--- config.mk ---
export PLATFORM = ihp-sg13g2
export DESIGN_NAME = pc_com_pilha
export DESIGN_NICKNAME = d
export VERILOG_FILES = /design/src/rtl/pc_com_pilha.sv
export SDC_FILE = /design/constraint.sdc
export NUM_CORES = 1
export LEC_CHECK = 0
export ABC_AREA = 1
export BUFFER_PORTS_ARGS = -buffer_cell sg13g2_buf_2
export CORE_UTILIZATION = 28
export CTS_CLUSTER_SIZE = 4
export DETAILED_ROUTE_END_ITERATION = 8
export GPL_TIMING_DRIVEN = 0
export SLEW_MARGIN = 20
export SYNTH_ARGS = -nofsm -noshare
export SYNTH_HDL_FRONTEND = slang
export SYNTH_SLANG_ARGS = --single-unit
--- constraint.sdc ---
create_clock -name clk -period 2.02 [get_ports clk]
set_clock_uncertainty 0.05 [all_clocks]
set_input_delay 0.101 -clock clk [delete_from_list [all_inputs] [get_ports clk]]
set_output_delay 0.101 -clock clk [all_outputs]
set_load 0.01 [all_outputs]
--- src/rtl/pc_com_pilha.sv ---
// Program counter with enable, op decoder, return-address stack and sticky
// overflow/underflow flag.
// Ports: clk, reset (sync, active-high), en, op[2:0], alvo[WIDTH-1:0] in;
//        pc, profundidade, pilha_cheia, pilha_vazia, erro out.
module pc_com_pilha #(
  parameter int                 WIDTH       = 8,
  parameter int                 STACK_DEPTH = 4,
  parameter logic [WIDTH-1:0]   RESET_ADDR  = '0,
  parameter int                 STEP        = 1,
  localparam int                CW          = $clog2(STACK_DEPTH + 1)
) (
  input  logic             clk,
  input  logic             reset,
  input  logic             en,
  input  logic [2:0]       op,
  input  logic [WIDTH-1:0] alvo,
  output logic [WIDTH-1:0] pc,
  output logic [CW-1:0]    profundidade,
  output logic             pilha_cheia,
  output logic             pilha_vazia,
  output logic             erro
);

  localparam logic [2:0] OP_HOLD = 3'd0;
  localparam logic [2:0] OP_INC  = 3'd1;
  localparam logic [2:0] OP_JUMP = 3'd2;
  localparam logic [2:0] OP_CALL = 3'd3;
  localparam logic [2:0] OP_RET  = 3'd4;
  localparam logic [2:0] OP_BREL = 3'd5;

  logic [WIDTH-1:0] pc_q, pc_d;
  logic [CW-1:0]    cnt_q, cnt_d;
  logic             erro_q, erro_d;
  logic [WIDTH-1:0] stack_q [STACK_DEPTH];

  logic [WIDTH-1:0] pc_inc;
  logic [WIDTH-1:0] top;
  logic             push;
  logic             full;
  logic             empty;

  assign pc_inc = pc_q + WIDTH'(STEP);
  assign full   = (cnt_q == CW'(STACK_DEPTH));
  assign empty  = (cnt_q == '0);

  // Top-of-stack mux; entry cnt_q-1 holds the most recent return address.
  always_comb begin
    top = '0;
    for (int i = 0; i < STACK_DEPTH; i++) begin
      if (cnt_q == CW'(i + 1)) top = stack_q[i];
    end
  end

  always_comb begin
    pc_d   = pc_q;
    cnt_d  = cnt_q;
    erro_d = erro_q;
    push   = 1'b0;
    if (en) begin
      case (op)
        OP_HOLD: ;
        OP_INC:  pc_d = pc_inc;
        OP_JUMP: pc_d = alvo;
        OP_CALL: begin
          if (full) begin
            erro_d = 1'b1;
          end else begin
            push  = 1'b1;
            cnt_d = cnt_q + CW'(1);
            pc_d  = alvo;
          end
        end
        OP_RET: begin
          if (empty) begin
            erro_d = 1'b1;
          end else begin
            pc_d  = top;
            cnt_d = cnt_q - CW'(1);
          end
        end
        // WIDTH-bit add of the offset equals sign-extended add mod 2^WIDTH.
        OP_BREL: pc_d = pc_q + alvo;
        default: ;
      endcase
    end
  end

  always_ff @(posedge clk) begin
    if (reset) begin
      pc_q   <= RESET_ADDR;
      cnt_q  <= '0;
      erro_q <= 1'b0;
    end else begin
      pc_q   <= pc_d;
      cnt_q  <= cnt_d;
      erro_q <= erro_d;
      for (int i = 0; i < STACK_DEPTH; i++) begin
        if (push && cnt_q == CW'(i)) stack_q[i] <= pc_inc;
      end
    end
  end

  assign pc           = pc_q;
  assign profundidade = cnt_q;
  assign pilha_cheia  = full;
  assign pilha_vazia  = empty;
  assign erro         = erro_q;

endmodule
==> impl_summary.md, run 1 <==
Outcome
The run finished with clean final reports.

Drt
The via count is 2101. The number of DRC violations after detailed-routing iteration 0 is around 130. Before antenna repair, the detailed router went through 4 iterations. The routed design has a little under 9000 um of wire. After detailed routing, the average wire length per cell comes to 23.9 um. The number of remaining DRC errors is 0.

In this run the remaining antenna-violating nets after routing total 0. The average via count per standard cell is roughly 5.6.

Worst setup path
The kind of end point of the critical path is a flop. Counting stages on the worst path, the most repeated cell is sg13g2_buf_1. Data on the critical path is required at its endpoint by 2.08 ns.

At the worst endpoint, the arrival time is 1.86 ns. On the worst path, the slowest cell contributes a delay of 0.24 ns. The critical path startpoint is profundidade[2].

For the worst flop-to-flop path, the logic depth is 11. The kind of critical path is reg -> reg. The reg-to-reg startpoint is profundidade[2]. The signal on the critical path passes through inv_1 -> nor3_1 -> buf_2 -> buf_1 -> nor2_2 -> inv_2 -> nor3_2 -> and2_2 -> buf_8 -> buf_1 -> mux2_1.

Along the worst path, the maximum fanout reaches 8. The reg2reg setup slack is 0.22 ns. For this design, the slowest cell found on the critical path is sg13g2_dfrbpq_1. The worst setup path is launched from a flop. The worst register-to-register path ends at stack_q[0][4].

Placed design
The HPWL after detailed placement is 6940 um. The routability congestion estimate is 0.462. Before CTS, the worst setup slack after placement is between 0.2 and 0.25 ns. The count of buffers inserted at the top-level ports is 26. After detailed placement, the total cell area comes to 5170 um^2.

The number of placed cells counting well taps is 358.

Timing
For the final routed database, the setup TNS stands at 0 ns. Static timing analysis puts the maximum clock frequency at 0.555 GHz. The number of pins exceeding their max-slew limit in the final report is 0.

The max-fanout violation count is 0. Setup violations remaining at the end of the flow were counted as 0. Across all setup checks in the final design, the least slack found is 0.219 ns. Of the available clock period, the critical path in the final layout requires 0.891. Setup repair after global routing left no endpoint under its margin. The number of hold violations in the final report is 0. The max-slew headroom at the worst pin is 0.856. The transition at the pin with the smallest max-transition slack is approximately 0.36 ns. The final critical-path required period is ~1.8 ns.

Pwr
Summed over all cells, the static leakage comes to 670 nW. The worst-case IR drop observed on VDD is 4.40 mV. In this run the power density over the cells is 350 nW/um^2. The design draws between 1.5 and 2 mW.

Clock network
The count of H-tree levels built during CTS is 3. The longest clock path from root to sink contains 2 buffers. At the later pin of the worst-skew pair, clock insertion delay measures around 0.23 ns. The buffer count from post-CTS setup fixing is 0.

The CTS buffer count is 9. The library cell used as clock root buffer is sg13g2_buf_4. TritonCTS built the clock tree. The clock sink count is 44. The clock-pin slew on the worst setup and hold paths is about 0.050 ns.

Floorplanning
In this run the core area contains 33 standard-cell rows. The starting utilization of the core area is 0.287. Pin placement for this block handled 28 I/O pins. The core region is around 16000 um^2. The die is 162 um tall. The die is 162 um wide. The die covers 26400 um^2. Across the placement rows, the number of tap cells is 0.

Global routing
The via count of the first global-routing pass was 2208. The aggregate global-route resource usage is 0.0474. Summed over all layers, the global routing overflow is 0. The initial antenna violation count is 0. Entering global routing, the biggest net connects 9 pins. The first global-routing pass estimated between 10000 and 15000 um of wire.

Synthesis
The most area-hungry cell type in the Yosys netlist is sg13g2_dfrbpq_1. The total standard cell area after synthesis is 4540 um^2. sg13g2_dfrbpq_1 is the most common cell in the netlist. By count the netlist is led by 44 x sg13g2_dfrbpq_1, 36 x sg13g2_nand2_1, 24 x sg13g2_a21oi_1. The proportion of synthesized chip area in sequential cells is 0.475. The unique cell type count in the Yosys netlist is 31. Counting every instance in the synthesized netlist gives 278. The main flop type after synthesis is sg13g2_dfrbpq_1.

The share of synthesized area in the top cell type comes to 0.475. For this run, the number of Yosys warnings is 1. By area the synthesized netlist is led by sg13g2_dfrbpq_1 47%, sg13g2_mux2_1 8.0%, sg13g2_nand2_1 5.8%.

Synthesis inferred 44 register bits. The synthesized area per cell is 16.3 um^2.

Job
The number of max-cap violations is 0.

Layout
The sequential cells in the finished layout cover a total of 2160 um^2. The synthesis-to-finish area growth is 17.5%. The finished cells cover between 5000 and 6000 um^2. The area of combinational cells with multiple inputs is 2100 um^2. The number of fillers in the final layout is 1058. In the final design database the tool counted around 380 nets. The final antenna diode count is 0. In the final layout, the share of cells above drive strength 1 is 0.177.

For this run, the number of standard cells in the final layout without fillers is 372.

Min path
The path with the worst hold slack has its endpoint at erro. The path class of the lowest-slack min-delay path is in -> reg. The worst hold path stage count is 3. The worst hold path begins at en.
## worst max-delay path: cells and delay by family (launching register included)
kind	cells	cell delay (ns)
muxes	1	0.21
DFF	1	0.24
and+or+nand+nor	4	0.49
buffers and inverters	6	0.70
## layout by cell type (no fill, tap or decap), types with 8 or more instances in the layout
master and count:
sg13g2_a21oi_1 24, sg13g2_a221oi_1 8, sg13g2_a22oi_1 17, sg13g2_buf_1 13, sg13g2_buf_2 28, sg13g2_buf_4 12, sg13g2_dfrbpq_1 44, sg13g2_inv_1 27
sg13g2_mux2_1 20, sg13g2_nand2_1 36, sg13g2_nand2_2 8, sg13g2_nor2_1 13, sg13g2_o21ai_1 20, sg13g2_tiehi 44, sg13g2_xor2_1 8
## where the power goes
group          switching, mW  total [mW]  internal (mW)
logic                  0.119       0.204         0.0844
clock network          0.203       0.373          0.170
registers             0.0307        1.29           1.26
total                  0.353        1.87           1.52
## metrics by stage
step           hold WS (ns)  utilization
2_1_floorplan         0.167            -
3_3_place_gp          0.230        0.322
3_5_place_dp          0.233        0.327
4_1_cts              0.0155        0.338
5_1_grt              0.0152        0.338
6_report             0.0242        0.338
## sequential cells by signal, indices dropped and copies added (netlist names)
register and flops:
profundidade 3, pc 8, erro 1, stack_q 32
## repair_timing
item                      4_1_cts  5_1_grt
resized for setup               0        0
hold endpoints to repair        1        0
hold buffers                    1        0
## per-layer routing
metal,track usage,vias to the layer above,wire length (um)
Metal1,-,1135,-
Metal2,0.116,950,4860
Metal3,0.0780,16,3940
Metal4,0,0,72
Metal5,0,-,0
## area by class of cell
class | instances | area share
plain buffers | 9 | 0.0231
tie cells | 44 | 0.0598
flip-flops and latches | 44 | 0.404
inverters | 28 | 0.0302
multi-input cells | 196 | 0.392
repair buffers | 38 | 0.0622
clock buffers | 9 | 0.0245
clock inverters | 4 | 0.00408
## logic make-up after synthesis
group | share of synthesized area
AOI/OAI and AO/OA | 0.160
muxes | 0.0799
other | 0.00160
DFF | 0.475
buffers and inverters | 0.0627
and+or+nand+nor | 0.177
xor gates and xnor gates | 0.0447
## worst max-delay path by stage
stage / end / slack (ns) / depth (start not counted)
2_1_floorplan: pc[7] / 0.72 / 10
4_1_cts: stack_q[0][4] / 0.20 / 11
3_5_place_dp: stack_q[0][4] / 0.22 / 11
3_3_place_gp: pc[7] / 0.55 / 10
5_1_grt: stack_q[0][4] / 0.06 / 11
6_report: stack_q[0][4] / 0.22 / 11
(Power assumes the default switching activity.)
==> run 2: changes to the inputs <==
Settings changed: CELL_PAD_IN_SITES_DETAIL_PLACEMENT set to 1, CELL_PAD_IN_SITES_GLOBAL_PLACEMENT set to 1, CORE_UTILIZATION 28 to 45, PLACE_DENSITY_LB_ADDON set to 0.1, TNS_END_PERCENT set to 50.
==> impl_summary.md, run 2 (synthesis gave the netlist of run 1 again) <==
Layout
The library cells used most frequently in the layout, excluding fill and tap cells, are 44 x sg13g2_dfrbpq_1, 44 x sg13g2_tiehi, 36 x sg13g2_nand2_1. The number of flip-flops under the largest register name was 32 (unchanged). The final antenna diode count is 0 (unchanged). The fraction of final layout cells sized beyond drive strength 1 is 0.177 (unchanged). The final layout net count was 384 (unchanged). The non-filler instance count after layout is 372 (unchanged). The final instance area is 5340 um^2 (unchanged). The share of the core filled with cells in the final layout is 0.544 (+0.206). The synthesis-to-finish area growth was 17.5% (unchanged). The register with the most flip-flops in the final layout is stack_q.

Timing
The accumulated negative setup slack is 0 ns (unchanged). The period utilization is 0.881 (-0.0105). The final hold slack was 0.0147 ns (-0.00944 ns).

The number of pins exceeding their max-slew limit in the final report is 0 (unchanged). The transition at the pin with the smallest max-transition slack came to 0.342 ns (-0.0200 ns). The final critical-path required period is 1.78 ns (-0.0213 ns).

The final-report setup violation count is 0 (unchanged). The max-slew headroom at the worst pin is 0.864 (+0.00798). Setup repair after global routing left no endpoint under its margin.

The worst-case setup margin in the final layout was 0.240 ns (+0.0213 ns). The number of hold violations in the final report is 0 (unchanged). The achievable clock frequency is 0.562 GHz (+1.2%). The max-fanout violation count is 0 (unchanged).

Clock network
The CTS buffer count was 9 (unchanged). The clock sink count is 44 (unchanged). The count of H-tree levels built during CTS is 3 (unchanged).

The worst-case clock buffer depth is 2 (unchanged). The clock latency on the worst-skew pair is 0.23 ns (about the same). TritonCTS built the clock tree.

The clock-pin slew on the worst setup and hold paths came to 0.05 ns (about the same). Clock tree synthesis selected as its root buffer the cell sg13g2_buf_4.

Global routing
The wire length of the first global-routing pass is 14600 um (+3.6%). The maximum number of pins on one net before global-route repair is 9 (unchanged). The initial antenna violation count is 0 (unchanged). The fraction of Metal4 tracks used by global routing is 0.00386 (+0.00386).

The global routing Metal2 resource utilization came to 0.189 (+0.0735). The fraction of Metal3 tracks used by global routing was 0.107 (+0.0285). The via count of the first global-routing pass is 2255 (+2.1%). The aggregate global-route resource usage is 0.0724 (+0.0250). The global route total overflow is 0 (unchanged). The global routing stage identified its most utilized layer as Metal2.

Placed design
The HPWL after detailed placement is 7130 um (+2.8%). The pre-CTS setup slack came to 0.250 ns (+0.0321 ns). The placed instance area is 5170 um^2 (unchanged). The number of placed cells counting well taps came to 358 (unchanged).

The routability congestion estimate came to 0.466 (+0.71%). The count of buffers inserted at the top-level ports is 26 (unchanged).

Worst setup path
The worst stage delay on the critical path came to 0.28 ns (+0.04 ns). Counting stages on the worst path, the most repeated cell is sg13g2_buf_1. The cell with the biggest individual delay on the critical path is sg13g2_dfrbpq_1. The sort of element at the start of the critical path is a flop. STA classifies the critical path endpoint as a flop. The buffering stage count on the worst path with inverters included was 5 (-1). The kind of critical path is reg -> reg. The highest net fanout along the worst path is 8 (unchanged).

Traced cell by cell, the critical path runs through nor3_1 -> buf_2 -> buf_1 -> nor2_2 -> inv_2 -> nor3_2 -> and2_2 -> buf_8 -> buf_1 -> mux2_1. The worst endpoint required time was 2.08 ns (about the same). The arrival time of data at the critical path endpoint is 1.84 ns (-0.02 ns). Grouping stages by cell kind, the critical path spends the most delay in buffers and inverters.

Pwr
The sequential fraction of design power is 0.691 (about the same). The worst voltage drop across the vdd grid is 3.44 mV (-22%). The final total power was 1.87 mW (about the same). The internal power is 1.52 mW (about the same). The combinational fraction of design power is 0.110 (about the same).

The static power due to leakage is 269 nW (-60%). The power per unit of standard cell area came to 350 nW/um^2 (about the same). The switching power total came to 0.353 mW (about the same). The net switching share of the total power is 0.189 (about the same). The power share of the clock group is 0.199 (about the same).

Drt
The average via count per standard cell is 5.71 (+1.1%). The average detailed-routed wire length per instance was 24.2 um (+1.5%). The wire length reported by the detailed router is 9010 um (+1.5%). The number of remaining DRC errors was 0 (unchanged). The remaining antenna violation count after routing came to 0 (unchanged). The via count came to 2125 (+1.1%). The number of detailed-route iterations in the first pass is 4 (unchanged). The number of DRC violations after detailed-routing iteration 0 was 106 (-20%).

Floorplanning
The die outline height is 135 um (-17%). The I/O pin count is 28 (unchanged). The starting utilization of the core area is 0.463 (+0.176). The core box area is 9810 um^2 (-38%). The number of rows in the core area is 26 (-21%).

The area of the die is 18400 um^2 (-30%). The width of the die is 135 um (-17%). The number of well taps is 0 (unchanged).

Min path
The path class of the lowest-slack min-delay path is in -> reg.

Job
The number of max-cap violations was 0 (unchanged).

Outcome
The run finished with clean final reports.
run 2: worst reg2reg max path, delay by kind of cell, from the launching register on:
family,cells,stage delay [ns]
mux,1,0.21
buf+inv,5,0.59
simple gates,4,0.53
flops,1,0.28
run 2: cell type report:
class	instances	area, um^2
Sequential cell	44	2160
Tie cell	44	319
Clock buffer	9	131
Clock inverter	4	21.8
Inverter	28	161
Multi-Input combinational cell	196	2100
Fill cell	673	4470
Timing Repair Buffer	38	332
Buffer	9	123
run 2: power by group through the flow:
| stage | logic [mW] | registers [mW] | clock network, mW |
|---|---|---|---|
| after floorplan | 0.137 | 1.31 | 0 |
| after global placement | 0.195 | 1.31 | 0 |
| after detailed placement | 0.203 | 1.31 | 0 |
| after CTS | 0.206 | 1.29 | 0.387 |
| after global routing | 0.233 | 1.30 | 0.431 |
| final | 0.205 | 1.29 | 0.372 |
run 2: final timing paths:
path | depth (start not counted) | endpoint | slack (ns) | start
max | 10 | stack_q[0][5] | 0.24 | profundidade[0]
min | 3 | erro | 0.01 | en
max reg2reg | 10 | stack_q[0][5] | 0.24 | profundidade[0]
min reg2reg | 2 | erro | 0.25 | erro
run 2: routing by layer:
| layer | up-vias | wire length [um] |
|---|---|---|
| Metal1 | 1131 | - |
| Metal2 | 961 | 5000 |
| Metal3 | 33 | 3710 |
| Metal4 | 0 | 289 |
| Metal5 | - | 0 |
run 2: what timing repair did:
action / in CTS / in global routing
hold buffers: 1 / 0
hold endpoints to repair: 1 / 0
setup buffers: 0 / 0
setup endpoints to repair: 0 / 0
gates resized for setup: 0 / 0
==> run 3: changes to the inputs <==
Clock period 2.02 ns to 1.79 ns, I/O delays scaled along.
==> impl_summary.md, run 3 (synthesis gave the netlist of run 1 again) <==
Placed design
The count of buffers inserted at the top-level ports is 26 (unchanged). The HPWL after detailed placement is 7130 um (unchanged). The routability congestion estimate was 0.466 (unchanged).

The pre-CTS setup slack is 0.0204 ns (-0.230 ns).

Timing
The number of hold violations in the final report is 0 (unchanged). The number of pins exceeding their max-slew limit in the final report is 0 (unchanged). The worst-case setup margin in the final layout is 0.151 ns (-0.0896 ns). The max-slew headroom at the worst pin is 0.863 (about the same).

The transition at the pin with the smallest max-transition slack is 0.344 ns (+0.00156 ns). The achievable clock frequency is 0.610 GHz (+8.6%). The max-fanout violation count is 0 (unchanged).

The accumulated negative setup slack is 0 ns (unchanged). The final-report setup violation count is 0 (unchanged). Setup repair after global routing left no endpoint under its margin.

The period utilization was 0.916 (+0.0348). The final critical-path required period is 1.64 ns (-0.140 ns).

Global routing
The wire length of the first global-routing pass is 14600 um (+0.15%). The fraction of Metal4 tracks used by global routing is 0.00386 (unchanged). The global routing Metal2 resource utilization is 0.189 (unchanged). The maximum number of pins on one net before global-route repair came to 9 (unchanged). The global-route layer with the greatest usage is Metal2.

The fraction of Metal3 tracks used by global routing was 0.107 (+0.000197). The aggregate global-route resource usage was 0.0724 (about the same). The initial antenna violation count was 0 (unchanged). The global route total overflow is 0 (unchanged). The via count of the first global-routing pass came to 2262 (+0.31%).

Pwr
The switching power total is 0.402 mW (+14%). The net switching share of the total power came to 0.190 (+0.00112). The power per unit of standard cell area came to 395 nW/um^2 (+13%). The power share of the clock group is 0.200 (about the same). The worst voltage drop across the vdd grid is 3.90 mV (+13%). The combinational fraction of design power is 0.110 (about the same). The sequential fraction of design power came to 0.690 (about the same). The static power due to leakage is 268 nW (-0.19%). The internal power was 1.71 mW (+13%).

Clock network
TritonCTS built the clock tree. The count of H-tree levels built during CTS is 3 (unchanged). The clock-pin slew on the worst setup and hold paths came to 0.05 ns (about the same). The CTS buffer count is 9 (unchanged). The worst-case clock buffer depth is 2 (unchanged).

The clock sink count is 44 (unchanged). The clock latency on the worst-skew pair was 0.23 ns (about the same). The tree is rooted in a sg13g2_buf_4. The buffer count from post-CTS setup fixing is 0 (unchanged).

Worst setup path
The critical path startpoint is profundidade[0]. The logic depth of the worst register-to-register path is 10 (unchanged). The kind of critical path is reg -> reg. STA classifies the critical path startpoint as a flop.

The reg-to-reg startpoint is profundidade[0]. The kind of end point of the critical path is a flop. The highest net fanout along the worst path is 8 (unchanged). The reg2reg setup slack came to 0.15 ns (-0.09 ns). The arrival time of data at the critical path endpoint is 1.70 ns (-0.14 ns). The capture point of the worst reg-to-reg path is stack_q[0][5].

The worst endpoint required time came to 1.85 ns (-0.23 ns).

Floorplanning
The starting utilization of the core area is 0.463 (unchanged). The I/O pin count is 28 (unchanged). The die outline height is 135 um (unchanged). The area of the die came to 18400 um^2 (unchanged). The width of the die was 135 um (unchanged). The number of well taps is 0 (unchanged). The number of rows in the core area is 26 (unchanged). The core box area is 9810 um^2 (unchanged).

Layout
The number of flip-flops under the largest register name was 32 (unchanged). The final layout net count is 385 (+0.26%). The top cell types in the final layout, fill and taps aside, are 44 x sg13g2_dfrbpq_1, 44 x sg13g2_tiehi, 36 x sg13g2_nand2_1. The register with the most flip-flops is stack_q. The number of fillers in the final layout is 669 (-0.59%). The fraction of final layout cells sized beyond drive strength 1 was 0.188 (+0.0102). The final antenna diode count was 0 (unchanged). From synthesis to final layout, the design area changed by 18.1%.

Drt
The average via count per standard cell is 5.68 (-0.60%). The number of DRC violations after detailed-routing iteration 0 is 127 (+20%). The remaining antenna violation count after routing is 0 (unchanged). The wire length reported by the detailed router is 9050 um (+0.49%).

The number of remaining DRC errors came to 0 (unchanged). The average detailed-routed wire length per instance was 24.3 um (+0.22%). The via count is 2118 (-0.33%). The number of detailed-route iterations in the first pass is 4 (unchanged).

Min path
The endpoint of the worst hold-timing path is pc[2]. The worst hold path stage count came to 3 (unchanged). The path class of the tightest hold or removal check is in -> reg. The worst hold path begins at alvo[2].

Job
The number of max-cap violations is 0 (unchanged).

Outcome
The flow ran to the end, and the final reports show no timing, DRC or antenna violations.
-- run 3: cell types whose count changed in the layout (fill, tap and decap cells not counted), sizes merged --
cell	previous run	this run
dlygate4sd3	1	2
-- run 3: how the worst max path moves through the flow --
stage	to	slack, ns
2_1_floorplan	pc[7]	0.49
3_3_place_gp	pc[7]	0.24
3_5_place_dp	stack_q[0][5]	0.02
4_1_cts	stack_q[1][5]	0.06
5_1_grt	stack_q[3][4]	0.03
6_report	stack_q[0][5]	0.15
-- run 3: power by group through the flow --
stage	Combinational [mW]	Sequential, mW	Clock [mW]
after global placement	0.221	1.48	0
after detailed placement	0.230	1.48	0
after CTS	0.234	1.46	0.437
after global routing	0.264	1.46	0.486
final	0.233	1.46	0.424
after floorplan	0.154	1.47	0
-- run 3: worst max-delay path, stage by stage (launching register included) --
cell	delay, ns
sg13g2_dfrbpq_1	0.28
sg13g2_nor3_1	0.10
sg13g2_buf_2	0.10
sg13g2_buf_2	0.14
sg13g2_nor2_2	0.08
sg13g2_inv_2	0.04
sg13g2_nor3_2	0.15
sg13g2_and2_2	0.18
sg13g2_buf_8	0.08
sg13g2_buf_2	0.13
sg13g2_mux2_1	0.18
-- run 3: final cells by class --
class	count	area (um^2)	share of cell area
buffer	9	123	0.0230
clock buffer	9	131	0.0244
clock inverter	4	21.8	0.00406
inverter	28	161	0.0301
multi-input combinational	196	2100	0.391
sequential	44	2160	0.402
tie	44	319	0.0595
timing repair buffer	39	356	0.0663
-- run 3: metrics by stage --
step	std cells	hold slack [ns]	utilization	total power, mW	instance area (um^2)
CTS	373	0.0934	0.546	2.13	5360
global route	373	0.0963	0.547	2.21	5360
floorplan	321	0.156	-	1.63	4860
finish	373	0.0955	0.547	2.12	5360
detailed placement	358	0.232	0.527	1.71	5170
global placement	347	0.229	0.519	1.70	5090
-- run 3: timing repair --
item                                    in CTS  in global routing
endpoints found under the setup margin       1                 22
hold buffers                                 2                  0
hold endpoints to repair                     2                  0
gates resized for setup                      1                  3
-- run 3: metal layers --
layer | up-vias | routed length [um]
Metal1 | 1132 | -
Metal2 | 958 | 5100
Metal3 | 28 | 3740
Metal4 | 0 | 210
Metal5 | - | 0
